[src/rtl/wm8731_cfg_seq.sv]
// WM8731 codec configuration sequencer: walks a fixed 12-entry register table,
// issuing one I2C write per entry with retry, timeout and inter-write spacing.
module wm8731_cfg_seq #(
   parameter int unsigned INTER_DELAY = 50,
   parameter int unsigned MAX_RETRY   = 3,
   parameter int unsigned TIMEOUT     = 4096
) (
   input  logic        sys_clk50MHz,
   input  logic        sys_rst_n,
   input  logic        start,
   output logic        i2c_req,
   output logic [7:0]  i2c_dev_addr,
   output logic [15:0] i2c_word,
   input  logic        i2c_ack,
   input  logic        i2c_nack,
   output logic        busy,
   output logic        done,
   output logic        err,
   output logic [3:0]  idx
);

   localparam int WAIT_W = (TIMEOUT > 1) ? $clog2(TIMEOUT + 1) : 1;
   localparam int DLY_W  = (INTER_DELAY > 1) ? $clog2(INTER_DELAY + 1) : 1;
   localparam int RTY_W  = $clog2(MAX_RETRY + 2);

   localparam logic [WAIT_W-1:0] WAIT_LAST = WAIT_W'((TIMEOUT > 0) ? TIMEOUT - 1 : 0);
   localparam logic [DLY_W-1:0]  DLY_LAST  = DLY_W'((INTER_DELAY > 0) ? INTER_DELAY - 1 : 0);
   localparam logic [RTY_W-1:0]  RTY_MAX   = RTY_W'(MAX_RETRY);
   localparam logic [3:0]        LAST_IDX  = 4'd11;

   typedef enum logic [2:0] {IDLE, REQ, WAIT, DELAY, DONE, ERROR} state_t;

   state_t            state_q, state_d;
   logic [3:0]        idx_q, idx_d;
   logic [RTY_W-1:0]  retry_q, retry_d;
   logic [WAIT_W-1:0] wait_cnt_q, wait_cnt_d;
   logic [DLY_W-1:0]  delay_cnt_q, delay_cnt_d;
   logic [15:0]       word_q, word_d;
   logic              ok_q, ok_d;
   logic              fail;

   function automatic logic [15:0] table_word(input logic [3:0] i);
      case (i)
         4'd0:    table_word = 16'h1E00;
         4'd1:    table_word = 16'h0C10;
         4'd2:    table_word = 16'h0017;
         4'd3:    table_word = 16'h0217;
         4'd4:    table_word = 16'h0479;
         4'd5:    table_word = 16'h0679;
         4'd6:    table_word = 16'h0812;
         4'd7:    table_word = 16'h0A00;
         4'd8:    table_word = 16'h0E42;
         4'd9:    table_word = 16'h1000;
         4'd10:   table_word = 16'h1201;
         4'd11:   table_word = 16'h0C00;
         default: table_word = 16'h0000;
      endcase
   endfunction

   always_ff @(posedge sys_clk50MHz or negedge sys_rst_n) begin
      if (!sys_rst_n) begin
         state_q     <= IDLE;
         idx_q       <= '0;
         retry_q     <= '0;
         wait_cnt_q  <= '0;
         delay_cnt_q <= '0;
         word_q      <= '0;
         ok_q        <= 1'b0;
      end else begin
         state_q     <= state_d;
         idx_q       <= idx_d;
         retry_q     <= retry_d;
         wait_cnt_q  <= wait_cnt_d;
         delay_cnt_q <= delay_cnt_d;
         word_q      <= word_d;
         ok_q        <= ok_d;
      end
   end

   // ok_q remembers whether the delay being served follows an ack (advance)
   // or a failure (reissue the same entry).
   always_comb begin
      state_d     = state_q;
      idx_d       = idx_q;
      retry_d     = retry_q;
      wait_cnt_d  = wait_cnt_q;
      delay_cnt_d = delay_cnt_q;
      word_d      = word_q;
      ok_d        = ok_q;
      fail        = 1'b0;

      case (state_q)
         IDLE, DONE, ERROR: begin
            if (start) begin
               state_d     = REQ;
               idx_d       = '0;
               retry_d     = '0;
               wait_cnt_d  = '0;
               delay_cnt_d = '0;
               ok_d        = 1'b0;
               word_d      = table_word(4'd0);
            end
         end
         REQ: begin
            state_d    = WAIT;
            wait_cnt_d = '0;
         end
         WAIT: begin
            if (i2c_nack) begin
               fail = 1'b1;
            end else if (i2c_ack) begin
               state_d     = DELAY;
               delay_cnt_d = '0;
               ok_d        = 1'b1;
            end else if (wait_cnt_q >= WAIT_LAST) begin
               fail = 1'b1;
            end else begin
               wait_cnt_d = wait_cnt_q + 1'b1;
            end
            if (fail) begin
               if (retry_q >= RTY_MAX) begin
                  state_d = ERROR;
               end else begin
                  state_d     = DELAY;
                  retry_d     = retry_q + 1'b1;
                  delay_cnt_d = '0;
                  ok_d        = 1'b0;
               end
            end
         end
         DELAY: begin
            if (delay_cnt_q >= DLY_LAST) begin
               if (!ok_q) begin
                  state_d = REQ;
                  word_d  = table_word(idx_q);
               end else if (idx_q == LAST_IDX) begin
                  state_d = DONE;
               end else begin
                  state_d = REQ;
                  idx_d   = idx_q + 4'd1;
                  retry_d = '0;
                  word_d  = table_word(idx_q + 4'd1);
               end
            end else begin
               delay_cnt_d = delay_cnt_q + 1'b1;
            end
         end
         default: state_d = IDLE;
      endcase
   end

   assign i2c_req      = (state_q == REQ) || (state_q == WAIT);
   assign busy         = (state_q == REQ) || (state_q == WAIT) || (state_q == DELAY);
   assign done         = (state_q == DONE);
   assign err          = (state_q == ERROR);
   assign idx          = idx_q;
   assign i2c_word     = word_q;
   assign i2c_dev_addr = 8'h34;

endmodule

[config.mk]
export PLATFORM = ihp-sg13g2
export DESIGN_NAME = wm8731_cfg_seq
export DESIGN_NICKNAME = d
export VERILOG_FILES = /design/src/rtl/wm8731_cfg_seq.sv
export SDC_FILE = /design/constraint.sdc
export NUM_CORES = 1
export LEC_CHECK = 0
export BUFFER_PORTS_ARGS = -buffer_cell sg13g2_buf_2
export CORE_MARGIN = 30
export CORE_UTILIZATION = 50
export CTS_CLUSTER_DIAMETER = 100
export DETAILED_ROUTE_END_ITERATION = 12
export PLACE_DENSITY = 0.71
export SLEW_MARGIN = 10
export SYNTH_ARGS = -nofsm -noshare
export SYNTH_HDL_FRONTEND = slang
export SYNTH_SLANG_ARGS = --single-unit
[constraint.sdc]
create_clock -name sys_clk50MHz -period 1.8 [get_ports sys_clk50MHz]
set_input_delay 0.27 -clock sys_clk50MHz [delete_from_list [all_inputs] [get_ports sys_clk50MHz]]
set_output_delay 0.27 -clock sys_clk50MHz [all_outputs]
set_load 0.01 [all_outputs]
==> impl_metrics.py <==
metrics = {
    "outcome": {
        "status": "completed",
    },
    "global_routing": {
        "overflow": 0,
        "grt_pass1_vias": 2332,
        "grt_first_pass_wirelength_um": 14300,
        "antenna_found_initial": 0,
        "grt_max_degree": 9,
        "grtUsageTotal_pct": 5.08,
    },
    "route": {
        "routedWlPerCell_um": 23.7,
        "drt-pass1-iter-count": 4,
        "avgViaCountPerCell": 6.29,
        "drt-initial-drc-count": 149,
        "drt_wl_total_um": 9150,
        "wl_metal3_um": 4030,
        "final_antenna_net_count": 0,
        "vias": 2429,
        "drcViolationCount": 0,
        "wl_metal2_um": 4870,
        "metal4_length_um": 255,
        "top_layer": "Metal4",
    },
    "timing": {
        "max-slew-margin-rel_pct": 85.8,
        "hold_viol": 0,
        "fanout_violations": 0,
        "setup_viol": 0,
        "rsz0062_at_grt": "no",
        "period_minus_slack_ns": 1.50,
        "drv_slew": 0,
        "fin_skew_ns": 0.00569,
        "max_slew.worst_pin.slew_ns": 0.356,
        "finalCritPeriodShare_pct": 83.6,
        "tns_ns": 0,
        "fmax_ghz": 0.665,
    },
    "logic_synthesis": {
        "synth.avg_cell_area_um2": 13.9,
        "synth_simple_gate_area_share_pct": 25.9,
        "synthXorXnorAreaFrac_pct": 0.909,
        "synth-seq-cells": 40,
        "syn_area_um2": 4790,
        "synth-compound-area-share_pct": 18.7,
        "ys.flop_type": "dfrbpq_1",
        "ys_seq_area_share_pct": 40.9,
        "synth_mux_area_share_pct": 5.30,
        "ys_warn_count": 1,
        "synth_cell_types": 33,
        "synthCells": 344,
        "synth_comb_area_leader": "simple AND/OR/NAND/NOR gates",
    },
    "setup_path": {
        "cp-end-kind": "flop",
        "cp.arrival_ns": 1.60,
        "critPathKind": "flop to flop",
        "cp_max_fo": 8,
        "start_kind": "flop",
        "cp.required_ns": 1.89,
    },
    "clock_network": {
        "clkSinkCount": 40,
        "ctsResizeCount": 0,
        "cts_setup_buffers": 0,
        "path_clk_slew_ns": 0.04,
        "cts_tree": "done",
        "cts_buffers": 9,
        "clockRootBuffer": "buf_4",
        "cts_hold_buf": 0,
        "clock_latency_ns": 0.23,
        "clk_path_buf_depth": 2,
        "ctsHtreeMaxLevel": 3,
    },
    "floorplan": {
        "pin_count": 37,
        "die_w_um": 158,
        "rows": 25,
        "n_tap_cell": 0,
        "die_area_um2": 24900,
        "fp.dieH_um": 158,
        "core_area_um2": 9210,
        "start_util_pct": 52.0,
    },
    "finish": {
        "final_cell_mix": "o21ai_1 (46), dfrbpq_1 (40), nor2_1 (33)",
        "finalInstanceArea_um2": 5190,
        "num-fill-cells": 527,
        "final_common_cell": "o21ai_1",
        "diodes": 0,
        "final_nets": 393,
        "area.growth.synth_to_final_pct": 8.33,
        "drive_gt1_share_pct": 10.1,
    },
    "power": {
        "ir_drop_mv": 3.86,
        "power_density_nw_per_um2": 505,
        "leakage_nw": 270,
        "fin_total_pwr_mw": 2.62,
    },
    "flow_run": {
        "cap_violations": 0,
    },
    "placed_design": {
        "place_congestion": 0.518,
        "hpwl_um": 7250,
        "dpl_cell_area_um2": 5060,
        "portBuffers": 23,
    },
    "hold_path": {
        "hold_class": "primary input to asynchronous set/reset pin",
    },
}
[worst max-delay path, cell delays in order, from the launching register on]
cell,delay [ns]
dfrbpq_1,0.25
nand4_1,0.30
or3_2,0.26
a21oi_1,0.20
buf_1,0.21
o21ai_1,0.10
o21ai_1,0.05
[cells by family after synthesis]
kind of cell,Yosys count
AOI/OAI and AO/OA,92
and+or+nand+nor,137
buffers and inverters,56
other,2
DFF,40
xor gates and xnor gates,3
muxes,14
[cells in the mapped netlist, types with 2 or more instances]
cell type / n / area, µm²
o21ai_1: 46 / 417
dfrbpq_1: 40 / 1960
nor2_1: 33 / 240
buf_1: 29 / 210
a21oi_1: 27 / 245
inv_1: 22 / 120
nor3_1: 20 / 181
mux2_1: 14 / 254
nand2_1: 14 / 102
nand3_1: 14 / 127
nand2b_1: 11 / 99.8
nor2b_1: 9 / 81.6
a21o_1: 8 / 102
a22oi_1: 7 / 75.9
and2_1: 6 / 54.4
nand4_1: 5 / 54.4
nor4_1: 5 / 54.4
or2_1: 5 / 45.4
a221oi_1: 4 / 58.1
and3_1: 4 / 50.8
buf_2: 4 / 36.3
nand3b_1: 3 / 38.1
nor2_2: 2 / 21.8
nor3_2: 2 / 32.7
xnor2_1: 2 / 29.0
[where the power goes]
group	total [mW]	internal, mW	switching [mW]
Combinational	0.770	0.295	0.476
Clock	0.388	0.183	0.205
Sequential	1.46	1.37	0.0862
[cell type report]
cell class	count	area (µm²)	area share (%)
Multi-Input combinational cell	246	2430	46.9
Sequential cell	40	1960	37.8
Timing Repair Buffer	56	450	8.67
Clock buffer	9	131	2.52
Inverter	22	120	2.31
Tie cell	13	94.3	1.82
[metrics by stage]
stage	cells	utilization, %	setup WS (ns)	hold slack, ns
floorplan	355	-	0.562	0.249
global placement	377	54.9	0.373	0.276
detailed placement	377	54.9	0.296	0.273
CTS	386	56.4	0.301	0.270
global route	386	56.4	0.170	0.269
finish	386	56.4	0.296	0.279
[flip-flops by register name, summed over array words and instances, names as in the netlist]
| signal | cells |
|---|---|
| state_q | 3 |
| delay_cnt_q | 6 |
| idx | 4 |
| wait_cnt_q | 13 |
| ok_q | 1 |
| i2c_word | 10 |
| retry_q | 3 |
[metal layers]
| metal | track usage (%) | vias up |
|---|---|---|
| Metal1 | - | 1283 |
| Metal2 | 13.0 | 1078 |
| Metal3 | 7.92 | 68 |
| Metal4 | 0 | 0 |
| Metal5 | 0 | - |
[final timing paths]
check,start,to,slack (ns),cells after the start
max in group asynchronous,sys_rst_n,i2c_word[2],1.08,3
hold reg to reg,wait_cnt_q[12],wait_cnt_q[12],0.28,2
min in group sys_clk50MHz,wait_cnt_q[12],wait_cnt_q[12],0.28,2
hold / removal,sys_rst_n,wait_cnt_q[8],0.28,1
setup / recovery,wait_cnt_q[0],wait_cnt_q[1],0.30,6
setup reg to reg,wait_cnt_q[0],wait_cnt_q[1],0.30,6
Power figures use the tool's default switching activity.
